## config.mk

```make
export PLATFORM = asap7
export DESIGN_NAME = zone_irrigation_controller_flat
export DESIGN_NICKNAME = d
export VERILOG_FILES = /design/src/rtl/zone_irrigation_controller_pkg.sv /design/src/rtl/zone_irrigation_controller_if.sv /design/src/rtl/zone_irrigation_controller_validator.sv /design/src/rtl/zone_irrigation_controller.sv /design/src/flat_wrapper.sv
export SDC_FILE = /design/constraint.sdc
export NUM_CORES = 1
export LEC_CHECK = 0
export ABC_AREA = 1
export ABC_CLOCK_PERIOD_IN_PS = 435
export BUFFER_PORTS_ARGS = -buffer_cell BUFx4_ASAP7_75t_R
export CORE_ASPECT_RATIO = 1.25
export CORE_MARGIN = 1.5
export CORE_UTILIZATION = 59
export CORNER = TC
export CTS_CLUSTER_DIAMETER = 5
export DETAILED_ROUTE_END_ITERATION = 10
export GPL_ROUTABILITY_DRIVEN = 0
export PLACE_DENSITY = 0.88
export SYNTH_ARGS = -nofsm -noshare
export SYNTH_HDL_FRONTEND = slang
export SYNTH_SLANG_ARGS = --single-unit
```

## constraint.sdc

```tcl
# times in ps, capacitances in fF
create_clock -name clock -period 435 [get_ports clock]
set_input_delay 65.25 -clock clock [delete_from_list [all_inputs] [get_ports clock]]
set_output_delay 65.25 -clock clock [all_outputs]
set_load 1 [all_outputs]
```

## src/rtl/zone_irrigation_controller_pkg.sv

```systemverilog
// irrigation_pkg: shared FSM state type and sizing/validity helpers for the irrigation controller.
package irrigation_pkg;
    typedef enum logic [1:0] {SCAN, IRRIGATE, SOAK, FAULT} state_t;

    function automatic logic therm_valid(input logic [7:0] v);
        return &(~v[7:1] | v[6:0]);
    endfunction

    function automatic int zone_w(input int zones);
        return zones > 1 ? $clog2(zones) : 1;
    endfunction

    function automatic int cnt_w(input int run_ticks, input int soak_ticks);
        return $clog2((run_ticks > soak_ticks ? run_ticks : soak_ticks) + 1);
    endfunction
endpackage

```

## src/rtl/zone_irrigation_controller_if.sv

```systemverilog
// zone_irrigation_controller_if: sensor inputs and actuator/status outputs of the irrigation controller.
interface zone_irrigation_controller_if import irrigation_pkg::*; #(
    parameter int ZONES = 4,
    parameter int LEVELS = 3,
    parameter int RUN_TICKS = 180,
    parameter int SOAK_TICKS = 30
);
    localparam int ZW = zone_w(ZONES);
    localparam int CW = cnt_w(RUN_TICKS, SOAK_TICKS);
    logic tick;
    logic [LEVELS-1:0] water_levels;
    logic [ZONES-1:0] earth_humidity;
    logic air_humidity;
    logic low_temperature;
    logic splinker_bomb;
    logic [ZONES-1:0] dripper_valvules;
    logic water_supply_valvule;
    logic alarm;
    logic conflicting_values;
    logic [ZW-1:0] active_zone;
    logic [CW-1:0] remaining_ticks;

    modport master (
        output tick, water_levels, earth_humidity, air_humidity, low_temperature,
        input splinker_bomb, dripper_valvules, water_supply_valvule, alarm,
        input conflicting_values, active_zone, remaining_ticks
    );

    modport slave (
        input tick, water_levels, earth_humidity, air_humidity, low_temperature,
        output splinker_bomb, dripper_valvules, water_supply_valvule, alarm,
        output conflicting_values, active_zone, remaining_ticks
    );
endinterface

```

## src/rtl/zone_irrigation_controller_validator.sv

```systemverilog
// water_level_validator: flags whether the level sensor vector is thermometer-coded.
module water_level_validator import irrigation_pkg::*; #(
    parameter int LEVELS = 3
) (
    input logic [LEVELS-1:0] levels,
    output logic valid
);
    assign valid = therm_valid(8'(levels));
endmodule

```

## src/rtl/zone_irrigation_controller.sv

```systemverilog
// zone_irrigation_controller: zone-scanning irrigation FSM with refill hysteresis and fault lockout; IRRIG_SOAK_EN adds a post-burst SOAK pause.
module zone_irrigation_controller import irrigation_pkg::*; #(
    parameter int ZONES = 4,
    parameter int LEVELS = 3,
    parameter int MID_LEVEL = 1,
    parameter int RUN_TICKS = 180,
    parameter int SOAK_TICKS = 30
) (
    input logic clock,
    input logic reset_n,
    zone_irrigation_controller_if.slave bus
);
    localparam int ZW = zone_w(ZONES);
    localparam int CW = cnt_w(RUN_TICKS, SOAK_TICKS);

    state_t state, state_nxt;
    logic [ZW-1:0] zone, zone_nxt, zone_inc;
    logic [CW-1:0] cnt, cnt_nxt;
    logic [ZONES-1:0] drip, drip_nxt;
    logic [LEVELS-1:0] lv;
    logic mode, mode_nxt, fcnt, fcnt_nxt, valid, burst_end, rest_end;
    logic spr, spr_nxt, wsv, wsv_nxt, alarm, alarm_nxt, conf, conf_nxt;

    assign lv = bus.water_levels;

    water_level_validator #(.LEVELS(LEVELS)) u_validator (
        .levels(lv),
        .valid(valid)
    );

    assign zone_inc = zone == ZW'(ZONES - 1) ? '0 : zone + ZW'(1);
    assign rest_end = bus.tick && cnt == CW'(1);
    // early stop and the final tick end the burst identically, so no priority logic is needed
    assign burst_end = bus.earth_humidity[zone] || !lv[0] || rest_end;

    always_ff @(posedge clock or negedge reset_n) begin
        if (!reset_n) begin
            state <= SCAN;
            zone <= '0;
            cnt <= '0;
            mode <= 1'b0;
            fcnt <= 1'b0;
            spr <= 1'b0;
            drip <= '0;
            wsv <= 1'b0;
            alarm <= 1'b0;
            conf <= 1'b0;
        end else begin
            state <= state_nxt;
            zone <= zone_nxt;
            cnt <= cnt_nxt;
            mode <= mode_nxt;
            fcnt <= fcnt_nxt;
            spr <= spr_nxt;
            drip <= drip_nxt;
            wsv <= wsv_nxt;
            alarm <= alarm_nxt;
            conf <= conf_nxt;
        end
    end

    always_comb begin
        state_nxt = state;
        case (state)
            SCAN: if (!bus.earth_humidity[zone] && lv[0]) state_nxt = IRRIGATE;
`ifdef IRRIG_SOAK_EN
            IRRIGATE: if (burst_end) state_nxt = SOAK;
            SOAK: if (rest_end) state_nxt = SCAN;
`else
            IRRIGATE: if (burst_end) state_nxt = SCAN;
`endif
            FAULT: if (bus.tick && fcnt) state_nxt = SCAN;
            default: state_nxt = SCAN;
        endcase
        if (!valid) state_nxt = FAULT;
    end

    // outputs are registered images of the next state, so they line up with the state register
    always_comb begin
        zone_nxt = (state_nxt == FAULT || state == FAULT) ? '0 : state_nxt == SCAN ? zone_inc : zone;
        cnt_nxt = state_nxt == IRRIGATE ? (state == IRRIGATE ? cnt - CW'(bus.tick) : CW'(RUN_TICKS))
                : state_nxt == SOAK ? (state == SOAK ? cnt - CW'(bus.tick) : CW'(SOAK_TICKS)) : '0;
        mode_nxt = state == IRRIGATE ? mode : !bus.air_humidity && !bus.low_temperature && lv[MID_LEVEL];
        fcnt_nxt = (state == FAULT && state_nxt == FAULT && valid) ? (fcnt | bus.tick) : 1'b0;
        spr_nxt = state_nxt == IRRIGATE && mode_nxt;
        drip_nxt = (state_nxt == IRRIGATE && !mode_nxt) ? ZONES'(1) << zone_nxt : '0;
        wsv_nxt = (state_nxt == FAULT || lv[LEVELS-1]) ? 1'b0 : !lv[MID_LEVEL] ? 1'b1 : wsv;
        alarm_nxt = state_nxt == FAULT || !lv[MID_LEVEL];
        conf_nxt = state_nxt == FAULT;
    end

    assign bus.splinker_bomb = spr;
    assign bus.dripper_valvules = drip;
    assign bus.water_supply_valvule = wsv;
    assign bus.alarm = alarm;
    assign bus.conflicting_values = conf;
    assign bus.active_zone = zone;
    assign bus.remaining_ticks = cnt;
endmodule
```

## src/flat_wrapper.sv

```systemverilog
// flat-port wrapper written by rule: the top's interface ports become plain ports
module zone_irrigation_controller_flat import irrigation_pkg::*;
#(
    parameter int ZONES = 4,
    parameter int LEVELS = 3,
    parameter int MID_LEVEL = 1,
    parameter int RUN_TICKS = 180,
    parameter int SOAK_TICKS = 30
)
  (clock, reset_n, bus_tick, bus_water_levels, bus_earth_humidity, bus_air_humidity, bus_low_temperature, bus_splinker_bomb, bus_dripper_valvules, bus_water_supply_valvule, bus_alarm, bus_conflicting_values, bus_active_zone, bus_remaining_ticks);
  zone_irrigation_controller_if #(.ZONES(ZONES), .LEVELS(LEVELS), .RUN_TICKS(RUN_TICKS), .SOAK_TICKS(SOAK_TICKS)) bus_i ();
  input logic clock;
  input logic reset_n;
  input wire logic [$bits(bus_i.tick)-1:0] bus_tick;
  input wire logic [$bits(bus_i.water_levels)-1:0] bus_water_levels;
  input wire logic [$bits(bus_i.earth_humidity)-1:0] bus_earth_humidity;
  input wire logic [$bits(bus_i.air_humidity)-1:0] bus_air_humidity;
  input wire logic [$bits(bus_i.low_temperature)-1:0] bus_low_temperature;
  output wire logic [$bits(bus_i.splinker_bomb)-1:0] bus_splinker_bomb;
  output wire logic [$bits(bus_i.dripper_valvules)-1:0] bus_dripper_valvules;
  output wire logic [$bits(bus_i.water_supply_valvule)-1:0] bus_water_supply_valvule;
  output wire logic [$bits(bus_i.alarm)-1:0] bus_alarm;
  output wire logic [$bits(bus_i.conflicting_values)-1:0] bus_conflicting_values;
  output wire logic [$bits(bus_i.active_zone)-1:0] bus_active_zone;
  output wire logic [$bits(bus_i.remaining_ticks)-1:0] bus_remaining_ticks;
  assign bus_i.tick = bus_tick;
  assign bus_i.water_levels = bus_water_levels;
  assign bus_i.earth_humidity = bus_earth_humidity;
  assign bus_i.air_humidity = bus_air_humidity;
  assign bus_i.low_temperature = bus_low_temperature;
  assign bus_splinker_bomb = bus_i.splinker_bomb;
  assign bus_dripper_valvules = bus_i.dripper_valvules;
  assign bus_water_supply_valvule = bus_i.water_supply_valvule;
  assign bus_alarm = bus_i.alarm;
  assign bus_conflicting_values = bus_i.conflicting_values;
  assign bus_active_zone = bus_i.active_zone;
  assign bus_remaining_ticks = bus_i.remaining_ticks;
  zone_irrigation_controller #(.ZONES(ZONES), .LEVELS(LEVELS), .MID_LEVEL(MID_LEVEL), .RUN_TICKS(RUN_TICKS), .SOAK_TICKS(SOAK_TICKS)) u_core (.clock(clock), .reset_n(reset_n), .bus(bus_i));
endmodule
```

## asap7_excerpts/config.mk

```make
# From asap7/config.mk (excerpt)
# A value set with ?= is a default, which the design's own settings replace.
export DONT_USE_CELLS          = *x1p*_ASAP7* *xp*_ASAP7*
export DONT_USE_CELLS          += SDF* ICG*
export PLACE_DENSITY ?= 0.60
export MIN_ROUTING_LAYER       ?= M2
export MIN_CLK_ROUTING_LAYER   ?= M4
export MAX_ROUTING_LAYER       ?= M7
```

## asap7_excerpts/tech.lef

```lef
# From asap7/lef/asap7_tech_1x_201209.lef (excerpt)
LAYER M2
  TYPE ROUTING ;
  DIRECTION HORIZONTAL ;
  WIDTH 0.018 ;
  PITCH 0.045 0.036 ;
END M2
LAYER M3
  TYPE ROUTING ;
  DIRECTION VERTICAL ;
  PITCH 0.036 ;
  WIDTH 0.018 ;
END M3
LAYER M4
  TYPE ROUTING ;
  DIRECTION HORIZONTAL ;
  PITCH 0.048 ;
  WIDTH 0.024 ;
END M4
LAYER M5
  TYPE ROUTING ;
  DIRECTION VERTICAL ;
  PITCH 0.048 ;
  WIDTH 0.024 ;
END M5
LAYER M6
  TYPE ROUTING ;
  DIRECTION HORIZONTAL ;
  PITCH 0.064 ;
  WIDTH 0.032 ;
END M6
LAYER M7
  TYPE ROUTING ;
  DIRECTION VERTICAL ;
  PITCH 0.064 ;
  WIDTH 0.032 ;
  TYPE ROUTING ;
  DIRECTION VERTICAL ;
END M7
# From asap7/lef/asap7sc7p5t_28_R_1x_220121a.lef (excerpt)
SITE asap7sc7p5t
  CLASS CORE ;
  SIZE 0.054 BY 0.270 ;
END asap7sc7p5t
```

## asap7_excerpts/setRC.tcl

```tcl
# From asap7/setRC.tcl (excerpt)
# Resistance in kohm and capacitance in fF, per um of wire. Final timing uses extracted values instead.
set_layer_rc -layer M2 -resistance 4.62311E-02 -capacitance 1.84542E-01
set_layer_rc -layer M3 -resistance 3.63251E-02 -capacitance 1.53955E-01
set_layer_rc -layer M4 -resistance 2.03083E-02 -capacitance 1.89434E-01
set_layer_rc -layer M5 -resistance 1.93005E-02 -capacitance 1.71593E-01
set_layer_rc -layer M6 -resistance 1.18619E-02 -capacitance 1.76146E-01
set_layer_rc -layer M7 -resistance 1.25311E-02 -capacitance 1.47030E-01
set_wire_rc -signal -resistance 3.23151E-02 -capacitance 1.73323E-01
set_wire_rc -clock -resistance 5.13971E-02 -capacitance 1.44549E-01
```

## asap7_excerpts/cells.lib

```liberty
/* Parts of the Liberty data used for synthesis and timing (excerpt, values as in the source). It
   holds, for a selection of cell families, the type with the most total area after synthesis of the
   first run. It also covers part of the worst setup path after layout of the first run. Some of
   that path's arcs have their delay table, with only the index points near the path's slews and
   loads. Of an arc's conditions, only those that set its delay on the path are kept. The other
   tables are samples, cut to their first index points. Units and nominal conditions, the same in
   each file, are given once. Everything else is left out. */
/* asap7/lib/NLDM/asap7sc7p5t_AO_RVT_TT_nldm_211120.lib.gz */
library (asap7sc7p5t_AO_RVT_TT_nldm_211120) {
  delay_model : table_lookup;
  capacitive_load_unit (1,ff);
  leakage_power_unit : "1pW";
  time_unit : "1ps";
  voltage_unit : "1V";
  nom_temperature : 25;
  nom_voltage : 0.7;
  operating_conditions (PVT_0P7V_25C) {
    process : 1;
    temperature : 25;
    voltage : 0.7;
  }
  lu_table_template (delay_template_7x7_x1) {
    variable_1 : input_net_transition;
    variable_2 : total_output_net_capacitance;
  }
  cell (AOI21x1_ASAP7_75t_R) {
    area : 0.11664;
    leakage_power () {
      value : 126.959;
    }
    pin (Y) {
      direction : output;
      function : "(!A1 * !B) + (!A2 * !B)";
      max_capacitance : 23.04;
      timing () {
        related_pin : "B";
        timing_sense : negative_unate;
        timing_type : combinational;
        when : "(A1 * !A2)";
        cell_rise (delay_template_7x7_x1) {
          index_1 ("10, 20, 40, 80");
          index_2 ("0.36, 0.72, 1.44");
          values ( \
            "10.3047, 11.7541, 14.7002", \
            "13.0771, 14.8806, 17.9231", \
            "16.8376, 19.17, 23.2923", \
            "21.7051, 24.8988, 30.3837" \
          );
        }
      }
    }
    pin (A1) {
      direction : input;
      capacitance : 1.11252;
      rise_capacitance : 1.09883;
      fall_capacitance : 1.11252;
    }
    pin (A2) {
      direction : input;
      capacitance : 0.963289;
      rise_capacitance : 0.963289;
      fall_capacitance : 0.962465;
    }
    pin (B) {
      direction : input;
      capacitance : 1.13437;
      rise_capacitance : 1.13437;
      fall_capacitance : 1.1324;
    }
  }
}
/* asap7/lib/NLDM/asap7sc7p5t_INVBUF_RVT_TT_nldm_220122.lib.gz */
library (asap7sc7p5t_INVBUF_RVT_TT_nldm_211120) {
  lu_table_template (delay_template_7x7_x1) {
    variable_1 : input_net_transition;
    variable_2 : total_output_net_capacitance;
  }
  cell (INVx11_ASAP7_75t_R) {
    area : 0.18954;
    pin (Y) {
      direction : output;
      function : "!A";
      max_capacitance : 368.64;
      timing () {
        related_pin : "A";
        timing_sense : negative_unate;
        timing_type : combinational;
        cell_fall (delay_template_7x7_x1) {
          index_1 ("80, 160");
          index_2 ("5.76, 11.52");
          values ( \
            "15.1239, 20.4676", \
            "19.1613, 26.5827" \
          );
        }
      }
    }
    pin (A) {
      direction : input;
      capacitance : 6.33283;
      rise_capacitance : 6.33283;
      fall_capacitance : 6.32565;
    }
  }
  cell (INVx1_ASAP7_75t_R) {
    area : 0.04374;
    leakage_power () {
      value : 51.1588;
    }
    pin (Y) {
      direction : output;
      function : "!A";
      max_capacitance : 46.08;
      timing () {
        related_pin : "A";
        timing_sense : negative_unate;
        timing_type : combinational;
        cell_rise (delay_template_7x7_x1) {
          index_1 ("10, 20, 40");
          index_2 ("2.88, 5.76, 11.52");
          values ( \
            "17.3129, 28.738, 51.4415", \
            "21.1646, 32.4575, 55.0418", \
            "28.2361, 39.9619, 62.513" \
          );
        }
      }
    }
    pin (A) {
      direction : input;
      capacitance : 0.619928;
      rise_capacitance : 0.619928;
      fall_capacitance : 0.619647;
    }
  }
}
/* asap7/lib/NLDM/asap7sc7p5t_SEQ_RVT_TT_nldm_220123.lib */
library (asap7sc7p5t_SEQ_RVT_TT_nldm_220123) {
  lu_table_template (delay_template_7x7) {
    variable_1 : input_net_transition;
    variable_2 : total_output_net_capacitance;
  }
  power_lut_template (passive_power_template_7x1) {
    variable_1 : input_transition_time;
  }
  cell (DFFASRHQNx1_ASAP7_75t_R) {
    area : 0.37908;
    leakage_power () {
      value : 288.555;
    }
    pin (QN) {
      direction : output;
      function : "IQN";
      max_capacitance : 46.08;
      timing () {
        related_pin : "CLK";
        timing_sense : non_unate;
        timing_type : rising_edge;
        cell_rise (delay_template_7x7) {
          index_1 ("20, 40");
          index_2 ("2.88, 5.76, 11.52");
          values ( \
            "70.0939, 84.197, 108.496", \
            "75.668, 89.7751, 114.05" \
          );
        }
      }
    }
    pin (CLK) {
      direction : input;
      capacitance : 0.462899;
      rise_capacitance : 0.462899;
      fall_capacitance : 0.461096;
      internal_power () {
        when : "(!D * !RESETN * !SETN * !QN)";
        rise_power (passive_power_template_7x1) {
          index_1 ("5, 10, 20");
          values ( \
            "0.267014, 0.264108, 0.259228" \
          );
        }
      }
    }
    pin (D) {
      direction : input;
      capacitance : 0.561679;
      rise_capacitance : 0.561679;
      fall_capacitance : 0.558755;
    }
    pin (RESETN) {
      direction : input;
      capacitance : 0.73979;
      rise_capacitance : 0.73979;
      fall_capacitance : 0.737324;
    }
    pin (SETN) {
      direction : input;
      capacitance : 1.07945;
      rise_capacitance : 1.07724;
      fall_capacitance : 1.07945;
    }
    ff (IQN,IQNN) {
      clear : "!SETN";
      clocked_on : "CLK";
      next_state : "!D";
      preset : "!RESETN";
    }
  }
}
/* asap7/lib/NLDM/asap7sc7p5t_SIMPLE_RVT_TT_nldm_211120.lib.gz */
library (asap7sc7p5t_SIMPLE_RVT_TT_nldm_211120) {
  lu_table_template (delay_template_7x7_x1) {
    variable_1 : input_net_transition;
    variable_2 : total_output_net_capacitance;
  }
  cell (NAND2x1_ASAP7_75t_R) {
    area : 0.08748;
    leakage_power () {
      value : 91.2355;
    }
    pin (Y) {
      direction : output;
      function : "(!A) + (!B)";
      max_capacitance : 46.08;
      timing () {
        related_pin : "A";
        timing_sense : negative_unate;
        timing_type : combinational;
        cell_fall (delay_template_7x7_x1) {
          index_1 ("10, 20, 40");
          index_2 ("0.72, 1.44");
          values ( \
            "8.81233, 10.9406", \
            "10.6367, 13.1409", \
            "13.2224, 16.3091" \
          );
        }
      }
    }
    pin (A) {
      direction : input;
      capacitance : 0.990183;
      rise_capacitance : 0.990183;
      fall_capacitance : 0.953971;
    }
    pin (B) {
      direction : input;
      capacitance : 0.990331;
      rise_capacitance : 0.988843;
      fall_capacitance : 0.990331;
    }
  }
  cell (NAND3x1_ASAP7_75t_R) {
    area : 0.16038;
    pin (Y) {
      direction : output;
      function : "(!A) + (!B) + (!C)";
      max_capacitance : 46.08;
      timing () {
        related_pin : "A";
        timing_sense : negative_unate;
        timing_type : combinational;
        cell_fall (delay_template_7x7_x1) {
          index_1 ("10, 20, 40");
          index_2 ("2.88, 5.76");
          values ( \
            "14.6369, 22.7354", \
            "17.7969, 25.8329", \
            "22.8364, 32.2364" \
          );
        }
      }
    }
    pin (A) {
      direction : input;
      capacitance : 1.29358;
      rise_capacitance : 1.29249;
      fall_capacitance : 1.29358;
    }
    pin (B) {
      direction : input;
      capacitance : 1.26033;
      rise_capacitance : 1.26033;
      fall_capacitance : 1.20717;
    }
    pin (C) {
      direction : input;
      capacitance : 1.208;
      rise_capacitance : 1.208;
      fall_capacitance : 1.14982;
    }
  }
  cell (NOR2x1_ASAP7_75t_R) {
    area : 0.08748;
    leakage_power () {
      value : 82.0628;
    }
    pin (Y) {
      direction : output;
      function : "(!A * !B)";
      max_capacitance : 46.08;
    }
    pin (A) {
      direction : input;
      capacitance : 1.00136;
      rise_capacitance : 0.963743;
      fall_capacitance : 1.00136;
    }
    pin (B) {
      direction : input;
      capacitance : 1.01718;
      rise_capacitance : 1.01718;
      fall_capacitance : 1.01471;
    }
  }
}
```

### Yosys cells after proc, flatten, opt, wreduce, memory -nomap -nowiden

Index checks and enable logic that the tools add are counted.

| storage, ports and cells | value |
|---|---|
| register bits | 22 |
| bits of input ports | 12 |
| output and inout bits | 18 |
| logic and storage cells | 68 |

| operators by class | value |
|---|---|
| $add $sub $neg | 2 |
| order comparisons | 1 |
| equality and inequality tests | 9 |
| shift-type cells | 1 |
| mux-type cells | 19 |
| bitwise gates (word level) | 3 |
| reductions and logical operators | 23 |

Operator list:

| operator | number |
|---|---|
| $mux W8 | 4 |
| $mux W2 | 7 |
| $eq A2 B2 Y1 const B | 5 |
| $logic_and A1 B1 Y1 | 9 |
| $eq A8 B1 Y1 const B | 1 |
| $sub A8 B1 Y8 | 1 |
| $not A2 Y7 | 1 |
| $or A7 B3 Y7 | 1 |
| $reduce_and A7 Y1 | 1 |
| $logic_not A1 Y1 | 6 |
| $pmux W2 S3 | 1 |
| $logic_or A1 B1 Y1 | 5 |
| $mux W1 | 5 |
| $eq A2 B1 Y1 const B | 2 |
| $logic_not A2 Y1 | 2 |
| $mux W4 | 1 |
| $shl A1 B2 Y4 const A | 1 |
| $lt A2 B3 Y1 const B | 1 |
| $add A2 B1 Y2 const B | 1 |
| $bmux W1 S2 | 1 |
| $ne A2 B1 Y1 const B | 1 |
| $or A1 B1 Y1 | 1 |

### Depth between registers and ports, before layout

Gate-level depths: netlist of the first run.

| logic depth | value |
|---|---|
| depth in word-level cells | 12 |
| gate-level depth with buffers | 11 |
| depth with buffers taken out | 10 |

### By module

Synthesis of the first run repeated with hierarchy kept, for this count alone.

| second synthesis, totals | value |
|---|---|
| cell total of the unflattened synthesis | 135 |
| area, all modules | 18.590 um^2 |

By module, submodules not included:

| module | instances | cells each | area an instance (um^2) | sequential area each (um^2) |
|---|---|---|---|---|
| zone_irrigation_controller | 1 | 133 | 18.385 | 7.961 |
| water_level_validator | 1 | 2 | 0.204 | 0.000 |

### Worst setup path after synthesis of the first run

No wires, ideal clock.

| timing | value |
|---|---|
| path type | register -> register |
| start point | reg u_core.cnt[6] (netlist: u_core.bus.remaining_ticks[6]) |
| end point | reg u_core.cnt[0] (netlist: u_core.bus.remaining_ticks[0]) |
| library setup time | 26.1 ps |
| arrival | 224.3 ps |
| data required time | 408.9 ps |
| setup slack | 184.7 ps |
| cell stages (with the launch flop) | 8 |
| path buffers | 0 |
| period minus slack after synthesis | 250.3 ps |
| cell sequence | DFFASRHQNx1 NAND2x1 NOR2x1 NAND3x1 NAND3x1 INVx1 NAND2x1 AOI21x1 |

| on the way | value |
|---|---|
| cells in the longest elaborated chain, start to end | 9 |
| elaborated cells between the ends (all ways) | 10 |
| those cells by class | eq/ne: 3; mux: 5; reduce/logical: 2 |

RTL lines:

| item | line | source |
|---|---|---|
| from (decl) | zone_irrigation_controller.sv:18 | `logic [CW-1:0] cnt, cnt_nxt;` |
| from (signal assigned) | zone_irrigation_controller.sv:51 | `cnt <= cnt_nxt;` |
| $eq A8 B1 Y1 (*) | zone_irrigation_controller.sv:32 | `assign rest_end = bus.tick && cnt == CW'(1);` |
| $logic_and A1 B1 Y1 (*) | zone_irrigation_controller.sv:32 |  |
| $logic_or A1 B1 Y1 (*) | zone_irrigation_controller.sv:34 | `assign burst_end = bus.earth_humidity[zone] \|\| !lv[0] \|\| rest_end;` |
| $mux W2 (*) | zone_irrigation_controller.sv:70 | `IRRIGATE: if (burst_end) state_nxt = SCAN;` |
| $pmux W2 S3 (*) | zone_irrigation_controller.sv:64 | `case (state)` |
| $mux W2 (*) | zone_irrigation_controller.sv:75 | `if (!valid) state_nxt = FAULT;` |
| $eq A2 B2 Y1 | zone_irrigation_controller.sv:82 | `: state_nxt == SOAK ? (state == SOAK ? cnt - CW'(bus.tick) : CW'(SOAK_TICKS)) : '0;` |
| $mux W8 | zone_irrigation_controller.sv:82 |  |
| $mux W8 (*) | zone_irrigation_controller.sv:81 | `cnt_nxt = state_nxt == IRRIGATE ? (state == IRRIGATE ? cnt - CW'(bus.tick) : CW'(RUN_TICKS))` |
| named net u_core.cnt_nxt[0] | zone_irrigation_controller.sv:18 |  |

The timed path passes the listed nets; every way through them passes the cells marked *.
A chain may end at the register's enable or synchronous reset.

### Worst setup path in the final report of the first run

| timing | value |
|---|---|
| start point | reg u_core.zone[0] (netlist: u_core.bus.active_zone[0]) |
| end point | reg u_core.cnt[0] (netlist: u_core.bus.remaining_ticks[0]) |

| on the way | value |
|---|---|
| cells in the longest elaborated chain, start to end | 10 |
| elaborated cells between the ends (all ways) | 14 |
| those cells by class | eq/ne: 2; mux: 8; reduce/logical: 4 |

RTL lines:

| item | line | source |
|---|---|---|
| from (decl) | zone_irrigation_controller.sv:17 | `logic [ZW-1:0] zone, zone_nxt, zone_inc;` |
| from (signal assigned) | zone_irrigation_controller.sv:50 | `zone <= zone_nxt;` |
| $bmux W1 S2 (*) | zone_irrigation_controller.sv:34, zone_irrigation_controller.sv:65 |  |
| $mux W1 (implied by the code) (*) | zone_irrigation_controller.sv:34, zone_irrigation_controller.sv:65 |  |
| $logic_or A1 B1 Y1 / $logic_not A1 Y1 (equally long branches) | zone_irrigation_controller.sv:34, zone_irrigation_controller.sv:65 |  |
| $logic_or A1 B1 Y1 / $logic_and A1 B1 Y1 (equally long branches) | zone_irrigation_controller.sv:34, zone_irrigation_controller.sv:65 |  |
| $mux W2, on equally long branches | zone_irrigation_controller.sv:70, zone_irrigation_controller.sv:65 |  |
| $pmux W2 S3 (*) | zone_irrigation_controller.sv:64 |  |
| $mux W2 (*) | zone_irrigation_controller.sv:75 |  |
| $eq A2 B2 Y1 | zone_irrigation_controller.sv:82 |  |
| $mux W8 | zone_irrigation_controller.sv:82 |  |
| $mux W8 (*) | zone_irrigation_controller.sv:81 |  |
| named net u_core.cnt_nxt[0] | zone_irrigation_controller.sv:18 |  |

The timed path passes the listed nets; every way through them passes the cells marked *. The select of a mux whose other input is x is not followed.

### The excerpt's cells in the synthesized netlist of the first run

Cells by type:

| cell | number | area (um^2) |
|---|---|---|
| DFFASRHQNx1 | 21 | 7.961 |
| NAND2x1 | 19 | 1.662 |
| NOR2x1 | 18 | 1.575 |
| INVx1 | 27 | 1.181 |
| AOI21x1 | 10 | 1.166 |
| NAND3x1 | 3 | 0.481 |
| INVx11 | 1 | 0.190 |
| types not in the excerpt (14) | 37 | 4.024 |
| all cells | 136 | 18.240 |

### Worst setup path after layout of the first run, arc by arc

Extracted parasitics: loads include the wires, and delays are computed at the effective capacitance, not at the whole load.

| launch | value |
|---|---|
| path type | register -> register |
| launch clock arrival | 47.1 ps |

Arcs:

| cell | pins | edge in and out | input wire delay (ps) | input transition (ps) | fanout | load (fF) | arc delay (ps) | output arrival (ps) |
|---|---|---|---|---|---|---|---|---|
| DFFASRHQNx1 | CLK -> QN | rise -> rise | 0.0 | 36.8 | 5 | 10.77 | 109.4 | 156.5 |
| INVx11 | A -> Y | rise -> fall | 1.2 | 109.7 | 6 | 8.72 | 19.5 | 177.1 |
| NAND2x2 | B -> Y | fall -> rise | 0.7 | 25.9 | 2 | 2.23 | 16.8 | 194.7 |
| NAND2x1 | A -> Y | rise -> fall | 0.1 | 17.9 | 1 | 1.05 | 11.3 | 206.1 |
| AOI21x1 | A2 -> Y | fall -> rise | 0.1 | 14.8 | 2 | 2.55 | 20.1 | 226.2 |
| NAND3x1 | A -> Y | rise -> fall | 0.2 | 31.0 | 4 | 4.66 | 25.7 | 252.1 |
| INVx1 | A -> Y | fall -> rise | 0.8 | 38.3 | 5 | 3.71 | 30.8 | 283.7 |
| NAND2x1 | B -> Y | rise -> fall | 0.4 | 40.7 | 3 | 3.61 | 25.6 | 309.6 |
| AOI21x1 | B -> Y | fall -> rise | 0.3 | 32.7 | 1 | 0.62 | 17.0 | 327.0 |

| end of the path | value |
|---|---|
| arrival | 327.0 ps |
| data required time | 464.9 ps |
| setup slack | 137.9 ps |

==> flow_summary.yaml, run 1 <==
run_status:
  status: "finished clean"
pwr:
  p_per_area_mw_per_mm2: 4323
  max-vdd-ir-drop_uv: 3063
  p_leak_uw: 0.01858
detailed_routing:
  antenna_left: 0
  vias: 1255
  avgRoutedWirePerCell_microns: 1.409
  viasPerCell: 5.409
  dr.pass1.iters: 1
  routed_wl_microns: 327
  drc_errors: 0
  drt_iter0_markers: 0
timing:
  min_period_ps: 297.1
  slew_viol_final: 0
  fin_crit_sh_pct: 68.31
  worst_clock_skew_ps: 4.100
  rsz0062_at_grt: "false"
  slew_headroom_pct: 65.72
  setup_tns_ps: 0
  fmax_mhz: 3366
  setup-violations-final: 0
  worst_slew_pin_slew_ps: 109.7
  setup_ws_ps: 137.9
  finalHoldViolations: 0
clock_tree:
  root_buffer: "BUFx2"
  path_clk_slew_ps: 37
  cts_resized: 0
  cts-hold-fix-buffers: 0
  cts.sinks: 21
  cts_tree: "built"
  cts_buffers: 3
  cts_setup_buffers: 0
  htreeDepth: 1
  clk_latency_ps: 48
  clockBufferDepth: 2
layout:
  nFillCells: 145
  area_delta_synth_final_pct: 28.93
  stdcell_count: 232
  layout.nets: 201
  final_layout_size_suffix_gt1_share_pct: 30.32
  n_antenna_cell: 0
  utilization_pct: 80.57
  postLayoutCellArea_sq_um: 23.52
setup_path:
  worst_setup_path_start_kind: "flop"
  r2r_end: "u_core.bus.remaining_ticks[0]$_DFF_PN0_"
  r2r_slack_ps: 138
  crit_fanout: 6
  r2r_cells: 8
  arrival_ps: 327
  endpoint_kind: "flop"
  r2r-start: "u_core.bus.active_zone[0]$_DFF_PN0_"
  critPathRequiredTime_ps: 465
  critPathKind: "flop to flop"
global_routing:
  grt_pass1_wl_microns: 547
  grtUsageTotal_pct: 5.815
  grt_overflow: 0
  grt_max_degree: 22
  grt_pass1_vias: 1186
logic_synthesis:
  syn_avg_cell_area_sq_um: 0.1341
  yosys.cell_types.count: 21
  seq_area_frac_synth_pct: 43.65
  synth_cells: 136
  ys_ff_latch: 21
  syn_area_sq_um: 18.24
  yosys_warnings: 1
flow_run:
  drv_cap: 0
floorplanning:
  die_w_microns: 7.973
  initial_utilization_pct: 62.49
  num_io_pins: 30
  rows: 22
  die-area_sq_um: 73.48
  fp.dieH_microns: 9.216
  core_sq_um: 29.19
worst_hold_path:
  hp-class: "input port to asynchronous set/reset pin"
place:
  dp.cells: 228
  preCtsSetupSlack_ps: 140.4
  portBuffers: 29
  post_dp_cell_area_sq_um: 23.09
  hpwl_microns: 270.4
[power by group]
group	internal (uW)	leakage, uW	switching (uW)	total [uW]
clock network	16.8	0.000512	17.9	34.6
logic	10.7	0.0149	16.5	27.2
registers	37.5	0.00316	2.36	39.8
total	64.9	0.0186	36.7	102
[layout by cell type (no fill, tap or decap), types with 5 or more instances in the layout]
cell type / count
NOR2x1: 18
TIEHIx1: 21
NAND2x1: 19
DFFASRHQNx1: 21
AOI21x1: 10
OAI21x1: 6
BUFx4: 29
INVx1: 27
AND2x2: 5
[layout make-up]
cell class                      count  area (sq um)  share of cell area, %
Sequential cell                    21         7.961                  33.85
Clock buffer                        4        0.4228                  1.798
Tap cell                           44         1.283                  5.456
Tie cell                           21        0.9185                  3.906
Inverter                           33         1.706                  7.254
Timing Repair Buffer               29         2.960                  12.59
Multi-Input combinational cell     80         8.267                  35.15
[worst max-delay path, cell delays in order, from the launching register on]
cell         delay (ps)
DFFASRHQNx1         109
INVx11               19
NAND2x2              17
NAND2x1              11
AOI21x1              20
NAND3x1              26
INVx1                31
NAND2x1              26
AOI21x1              17
[worst max path at each step]
stage / from / end / slack (ps)
after floorplan: u_core.bus.remaining_ticks[6]$_DFF_PN0_ / u_core.bus.remaining_ticks[0]$_DFF_PN0_ / 185
after global placement: u_core.bus.active_zone[0]$_DFF_PN0_ / u_core.bus.remaining_ticks[0]$_DFF_PN0_ / 150
after detailed placement: u_core.bus.active_zone[0]$_DFF_PN0_ / u_core.bus.remaining_ticks[0]$_DFF_PN0_ / 140
after CTS: u_core.bus.active_zone[0]$_DFF_PN0_ / u_core.bus.remaining_ticks[0]$_DFF_PN0_ / 140
after global routing: u_core.bus.active_zone[0]$_DFF_PN0_ / u_core.bus.remaining_ticks[0]$_DFF_PN0_ / 125
final: u_core.bus.active_zone[0]$_DFF_PN0_ / u_core.bus.remaining_ticks[0]$_DFF_PN0_ / 138
[kinds of logic after synthesis]
logic type / share of synthesized area (%)
DFF: 43.65
buffers and inverters: 10.79
AOI/OAI and AO/OA: 14.71
other: 0.2398
and+or+nand+nor: 27.10
xor gates and xnor gates: 3.517
[synth_stat cells]
| master | number | area [sq um] |
|---|---|---|
| INVx1 | 27 | 1.181 |
| DFFASRHQNx1 | 21 | 7.961 |
| NAND2x1 | 19 | 1.662 |
| NOR2x1 | 18 | 1.575 |
| AOI21x1 | 10 | 1.166 |
| OAI21x1 | 6 | 0.6998 |
| AND2x2 | 5 | 0.4374 |
| OA21x2 | 4 | 0.4082 |
| XOR2x2 | 4 | 0.6415 |
| INVx3 | 3 | 0.2187 |
| NAND3x1 | 3 | 0.4811 |
| AND3x1 | 2 | 0.1750 |
| AO21x1 | 2 | 0.1750 |
| INVx2 | 2 | 0.1166 |
| NAND2x2 | 2 | 0.2916 |
| OA211x2 | 2 | 0.2333 |
| OR3x1 | 2 | 0.1750 |
| BUFx12f | 1 | 0.2624 |
| INVx11 | 1 | 0.1895 |
| NOR2x2 | 1 | 0.1458 |
| TIEHIx1 | 1 | 0.04374 |
[metrics by stage]
| stage | hold WS [ps] | total power (uW) |
|---|---|---|
| finish | 16.78 | 101.7 |
| global placement | 69.06 | 67.85 |
| CTS | 17.89 | 101.5 |
| detailed placement | 70.41 | 68.09 |
| global route | 14.83 | 104.7 |
| floorplan | 44.09 | 60.58 |
[routing by layer]
metal  track usage, %  up-vias  wire length [microns]
M2              11.29      672                    105
M6                  0        0                      0
M3              12.23       76                    174
M1                  -      489                      -
M7                  0        -                      0
M5              2.481        0                     16
M4              2.233       18                     30
[sequential cells by signal (all words and copies together), names as in the netlist]
register and count:
u_core.bus.conflicting_values 1, u_core.state 1, u_core.fcnt 1, u_core.bus.splinker_bomb 1, u_core.bus.water_supply_valvule 1, u_core.bus.remaining_ticks 8, u_core.bus.active_zone 2, u_core.mode 1
u_core.bus.dripper_valvules 4, u_core.bus.alarm 1
Power figures use the tool's default switching activity.
==> run 2, diff against run 1 <==
--- a/config.mk
+++ b/config.mk
@@ -6,16 +6,16 @@
 export NUM_CORES = 1
 export LEC_CHECK = 0
 export ABC_AREA = 1
-export ABC_CLOCK_PERIOD_IN_PS = 435
+export ABC_CLOCK_PERIOD_IN_PS = 280
 export BUFFER_PORTS_ARGS = -buffer_cell BUFx4_ASAP7_75t_R
 export CORE_ASPECT_RATIO = 1.25
 export CORE_MARGIN = 1.5
-export CORE_UTILIZATION = 59
+export CORE_UTILIZATION = 54
 export CORNER = TC
 export CTS_CLUSTER_DIAMETER = 5
 export DETAILED_ROUTE_END_ITERATION = 10
 export GPL_ROUTABILITY_DRIVEN = 0
-export PLACE_DENSITY = 0.88
+export PLACE_DENSITY = 0.82
 export SYNTH_ARGS = -nofsm -noshare
 export SYNTH_HDL_FRONTEND = slang
 export SYNTH_SLANG_ARGS = --single-unit
==> constraint.sdc (replaced) <==
# times in ps, capacitances in fF
create_clock -name clock -period 280 [get_ports clock]
set_input_delay 42 -clock clock [delete_from_list [all_inputs] [get_ports clock]]
set_output_delay 42 -clock clock [all_outputs]
set_load 1 [all_outputs]
==> run 2 against run 1 <==
Effect of this change:
- die area grew 6.0%
- combinational power up 69%
- flip-flop and latch count unchanged
- clock power is 57% higher
- sequential power up 53%
- power is 59% higher
- critical path type unchanged
==> flow_summary.yaml, run 2 (synthesis gave the netlist of run 1 again) <==
timing:
  setup_tns_ps: 0
  finalHoldViolations: 0
  min_period_ps: 269.8
  slew_viol_final: 0
  fin_hold_ws_ps: 3.625
  slew_headroom_pct: 82.07
  setup_ws_ps: 10.24
  fin_crit_sh_pct: 96.34
  worst_clock_skew_ps: 4.343
  setup-violations-final: 0
  fmax_mhz: 3707
  worst_slew_pin_slew_ps: 57.36
clock_tree:
  clockBufferDepth: 2
  cts.sinks: 21
  path_clk_slew_ps: 38
  cts_tree: "built"
  cts_buffers: 3
  clk_latency_ps: 48
  htreeDepth: 1
  root_buffer: "BUFx2"
pwr:
  p_leak_uw: 0.01988
  max-vdd-ir-drop_uv: 4779
  p_per_area_mw_per_mm2: 6656
global_routing:
  grtUsageTotal_pct: 5.681
  grt_max_degree: 22
  grt_pass1_vias: 1285
  grt_overflow: 0
  grt_pass1_wl_microns: 565
flow_run:
  drv_cap: 0
floorplanning:
  rows: 23
  initial_utilization_pct: 56.66
  core_sq_um: 32.19
  die_w_microns: 8.198
  fp.dieH_microns: 9.498
  num_io_pins: 30
  die-area_sq_um: 77.86
worst_hold_path:
  hp-class: "input port to flop"
place:
  preCtsSetupSlack_ps: 11.26
  hpwl_microns: 300.4
  portBuffers: 29
setup_path:
  critPathKind: "flop to flop"
  critPathRequiredTime_ps: 311
  worst_setup_path_start_kind: "flop"
  crit_fanout: 5
  arrival_ps: 300
  endpoint_kind: "flop"
detailed_routing:
  dr.pass1.iters: 2
  vias: 1249
  routed_wl_microns: 343
  avgRoutedWirePerCell_microns: 1.423
  drt_iter0_markers: 11
  wl_m2_microns: 93
  drc_errors: 0
  wl_m4_microns: 19
  m3WireLength_microns: 210
  antenna_left: 0
  viasPerCell: 5.183
run_status:
  status: "finished clean"
layout:
  nFillCells: 174
  mostFrequentLayoutCells: "BUFx4 (29), INVx1 (27), DFFASRHQNx1 (21), TIEHIx1 (21), NAND2x1 (19)"
  largest_reg_flops: 8
  area_delta_synth_final_pct: 32.85
  final_layout_size_suffix_gt1_share_pct: 32.82
  n_antenna_cell: 0
  layout.nets: 208
  mostFrequentLayoutCell: "BUFx4"
## run 2: cell count changes in the layout (fill, tap and decap cells not counted), sizes merged
cell | previous run | this run
BUF | 33 | 40
## run 2: stage by stage
step           std cells  utilization (%)  power, uW  instance area (sq um)
6_report             241            75.27      161.3                  24.23
5_1_grt              241            75.27      166.1                  24.23
4_1_cts              240            75.00      160.6                  24.14
3_5_place_dp         235            73.46      108.0                  23.65
3_3_place_gp         235            73.46      107.4                  23.65
2_1_floorplan        156                -      94.11                  19.11
## run 2: where the power goes
group | internal [uW] | switching [uW]
logic | 19.0 | 26.9
clock network | 26.0 | 28.2
registers | 58.2 | 2.82
total | 103 | 58.0
## run 2: path summary, 6_finish.rpt
path	from	to	slack [ps]	cells after the start
max in group asynchronous	reset_n	u_core.bus.remaining_ticks[7]$_DFF_PN0_	250	2
max	u_core.bus.conflicting_values$_DFF_PN0_	u_core.bus.dripper_valvules[2]$_DFF_PN0_	10	9
min in group asynchronous	reset_n	u_core.bus.remaining_ticks[1]$_DFF_PN0_	9	2
min reg2reg	u_core.mode$_DFF_PN0_	u_core.mode$_DFF_PN0_	69	2
max reg2reg	u_core.bus.conflicting_values$_DFF_PN0_	u_core.bus.dripper_valvules[2]$_DFF_PN0_	10	9
min	bus_water_levels[1]	u_core.bus.alarm$_DFF_PN0_	4	2
## run 2: cell type report
type                            instances  area (sq um)  share of cell area, %
Sequential cell                        21         7.961                  32.85
Clock buffer                            4        0.4228                  1.745
Multi-Input combinational cell         80         8.267                  34.12
Tap cell                               46         1.341                  5.535
Timing Repair Buffer                   36         3.616                  14.92
Inverter                               33         1.706                  7.040
Tie cell                               21        0.9185                  3.791
## run 2: timing repair
| item | 4_1_cts | 5_1_grt |
|---|---|---|
| endpoints found under the hold margin | 21 | 0 |
| hold buffers | 1 | 0 |
| resized for setup | 0 | 0 |
| endpoints found under the setup margin | 0 | 1 |
| setup buffers | 0 | 1 |
## run 2: worst max-delay path: stages, from the launching register on
cell and delay [ps]:
DFFASRHQNx1 75, NOR2x1 23, OA21x2 26, NOR2x2 22
INVx3 11, AOI21x1 23, NAND2x1 15, AOI21x1 31
INVx3 14, NOR2x1 13
## run 2: metal layers
| layer | vias up | track usage (%) |
|---|---|---|
| M7 | - | 0 |
| M2 | 670 | 9.001 |
| M5 | 2 | 2.136 |
| M4 | 24 | 1.571 |
| M6 | 0 | 0 |
| M3 | 51 | 14.38 |
| M1 | 502 | - |
==> run 3, diff against run 2 <==
==> constraint.sdc (replaced) <==
# times in ps, capacitances in fF
create_clock -name clock -period 280 [get_ports clock]
set_input_delay 70 -clock clock [delete_from_list [all_inputs] [get_ports clock]]
set_output_delay 70 -clock clock [all_outputs]
set_load 1 [all_outputs]
==> run 3 against run 2 <==
Effect of this change:
- global-route usage down 0.056 points
- via count up 2.2%
- worst hold slack better by 20 ps
- clock skew up 0.32 ps
==> flow_summary.yaml, run 3 (synthesis gave the netlist of run 1 again) <==
timing:
  worst_clock_skew_ps: 4.664
  min_period_ps: 268.8
  setup_ws_ps: 11.16
  fmax_mhz: 3720
  setup-violations-final: 0
  rsz0062_at_grt: "false"
  slew_headroom_pct: 80.81
  finalHoldViolations: 0
  fin_hold_ws_ps: 23.67
  slew_viol_final: 0
  fin_crit_sh_pct: 96.02
  worst_slew_pin_slew_ps: 61.40
clock_tree:
  clockBufferDepth: 2
  path_clk_slew_ps: 37
  cts_resized: 0
  htreeDepth: 1
  root_buffer: "BUFx2"
  cts_buffers: 3
  cts_tree: "built"
  cts.sinks: 21
  clk_latency_ps: 47
place:
  portBuffers: 29
  preCtsSetupSlack_ps: -1.346
  hpwl_microns: 299.1
layout:
  mostFrequentLayoutCells: "BUFx4 (29), INVx1 (27), DFFASRHQNx1 (21), TIEHIx1 (21), NAND2x1 (19)"
  largest_reg_flops: 8
  nFillCells: 171
  mostFrequentLayoutCell: "BUFx4"
  layout.nets: 212
  area_delta_synth_final_pct: 34.85
  final_layout_size_suffix_gt1_share_pct: 34.17
  n_antenna_cell: 0
pwr:
  p_leak_uw: 0.02048
  max-vdd-ir-drop_uv: 5066
  p_per_area_mw_per_mm2: 6593
worst_hold_path:
  hp-class: "input port to asynchronous set/reset pin"
global_routing:
  grt_pass1_vias: 1316
  grt_overflow: 0
  grtUsageTotal_pct: 5.625
  grt_max_degree: 22
  grt_pass1_wl_microns: 564
floorplanning:
  core_sq_um: 32.19
  fp.dieH_microns: 9.498
  rows: 23
  num_io_pins: 30
  die_w_microns: 8.198
  die-area_sq_um: 77.86
  initial_utilization_pct: 56.66
detailed_routing:
  drc_errors: 0
  antenna_left: 0
  avgRoutedWirePerCell_microns: 1.363
  dr.pass1.iters: 2
  routed_wl_microns: 334
  drt_iter0_markers: 18
  viasPerCell: 5.208
  vias: 1276
setup_path:
  crit_fanout: 5
  critPathKind: "flop to flop"
  worst_setup_path_start_kind: "flop"
  arrival_ps: 298
  endpoint_kind: "flop"
  critPathRequiredTime_ps: 309
run_status:
  status: "finished clean"
flow_run:
  drv_cap: 0
-- run 3: changes by cell type in the layout (fill, tap and decap cells not counted), sizes merged --
cell	change
BUF	+4
-- run 3: power by group --
group	switching (uW)	internal [uW]	total (uW)
clock	26.9	26.0	53.0
combinational	27.5	20.6	48.2
sequential	2.78	58.2	61.0
-- run 3: through the flow --
step | TNS, ps | utilization [%] | area (sq um) | power, uW | instances
global placement | 0 | 74.82 | 24.09 | 109.7 | 240
detailed placement | -2.553 | 74.82 | 24.09 | 110.4 | 240
CTS | 0 | 76.13 | 24.51 | 161.4 | 244
global route | 0 | 76.40 | 24.60 | 167.2 | 245
finish | 0 | 76.40 | 24.60 | 162.2 | 245
floorplan | 0 | - | 19.11 | 94.11 | 156
-- run 3: worst max-delay path, cell delays in order (launching register included) --
cell,delay [ps]
DFFASRHQNx1,77
NOR2x1,24
OA21x2,26
NOR2x2,21
INVx3,11
AOI21x1,22
NAND2x1,14
AOI21x1,28
INVx3,14
NOR2x1,13
-- run 3: worst paths after layout --
path,endpoint,depth (start not counted),slack [ps],from
setup reg to reg,u_core.bus.dripper_valvules[2]$_DFF_PN0_,9,11,u_core.bus.conflicting_values$_DFF_PN0_
max in group asynchronous,u_core.bus.remaining_ticks[5]$_DFF_PN0_,1,239,reset_n
min in group clock,u_core.bus.alarm$_DFF_PN0_,2,33,bus_water_levels[1]
hold reg to reg,u_core.mode$_DFF_PN0_,2,67,u_core.mode$_DFF_PN0_
hold / removal,u_core.bus.remaining_ticks[3]$_DFF_PN0_,1,24,reset_n
setup / recovery,u_core.bus.dripper_valvules[2]$_DFF_PN0_,9,11,u_core.bus.conflicting_values$_DFF_PN0_
-- run 3: area by class of cell --
type	instances	area, sq um	share of cell area [%]
multi-input combinational	80	8.267	33.61
sequential	21	7.961	32.37
timing repair buffer	40	3.980	16.18
inverter	33	1.706	6.935
tap	46	1.341	5.453
tie	21	0.9185	3.734
clock buffer	4	0.4228	1.719
-- run 3: what timing repair did --
item,in CTS,in global routing
endpoints found under the setup margin,0,1
setup buffers,0,1
hold buffers,0,0
-- run 3: layer usage --
layer  part of all wire [%]  GRT usage (%)  up-vias  wire [microns]
M4                      6.3          1.832       24              21
M3                       57          13.18       57             191
M7                        0              0        -               0
M2                       30          9.887      685             100
M5                      6.0          2.136        0              20
M1                        -              -      510               -
M6                        0              0        0               0
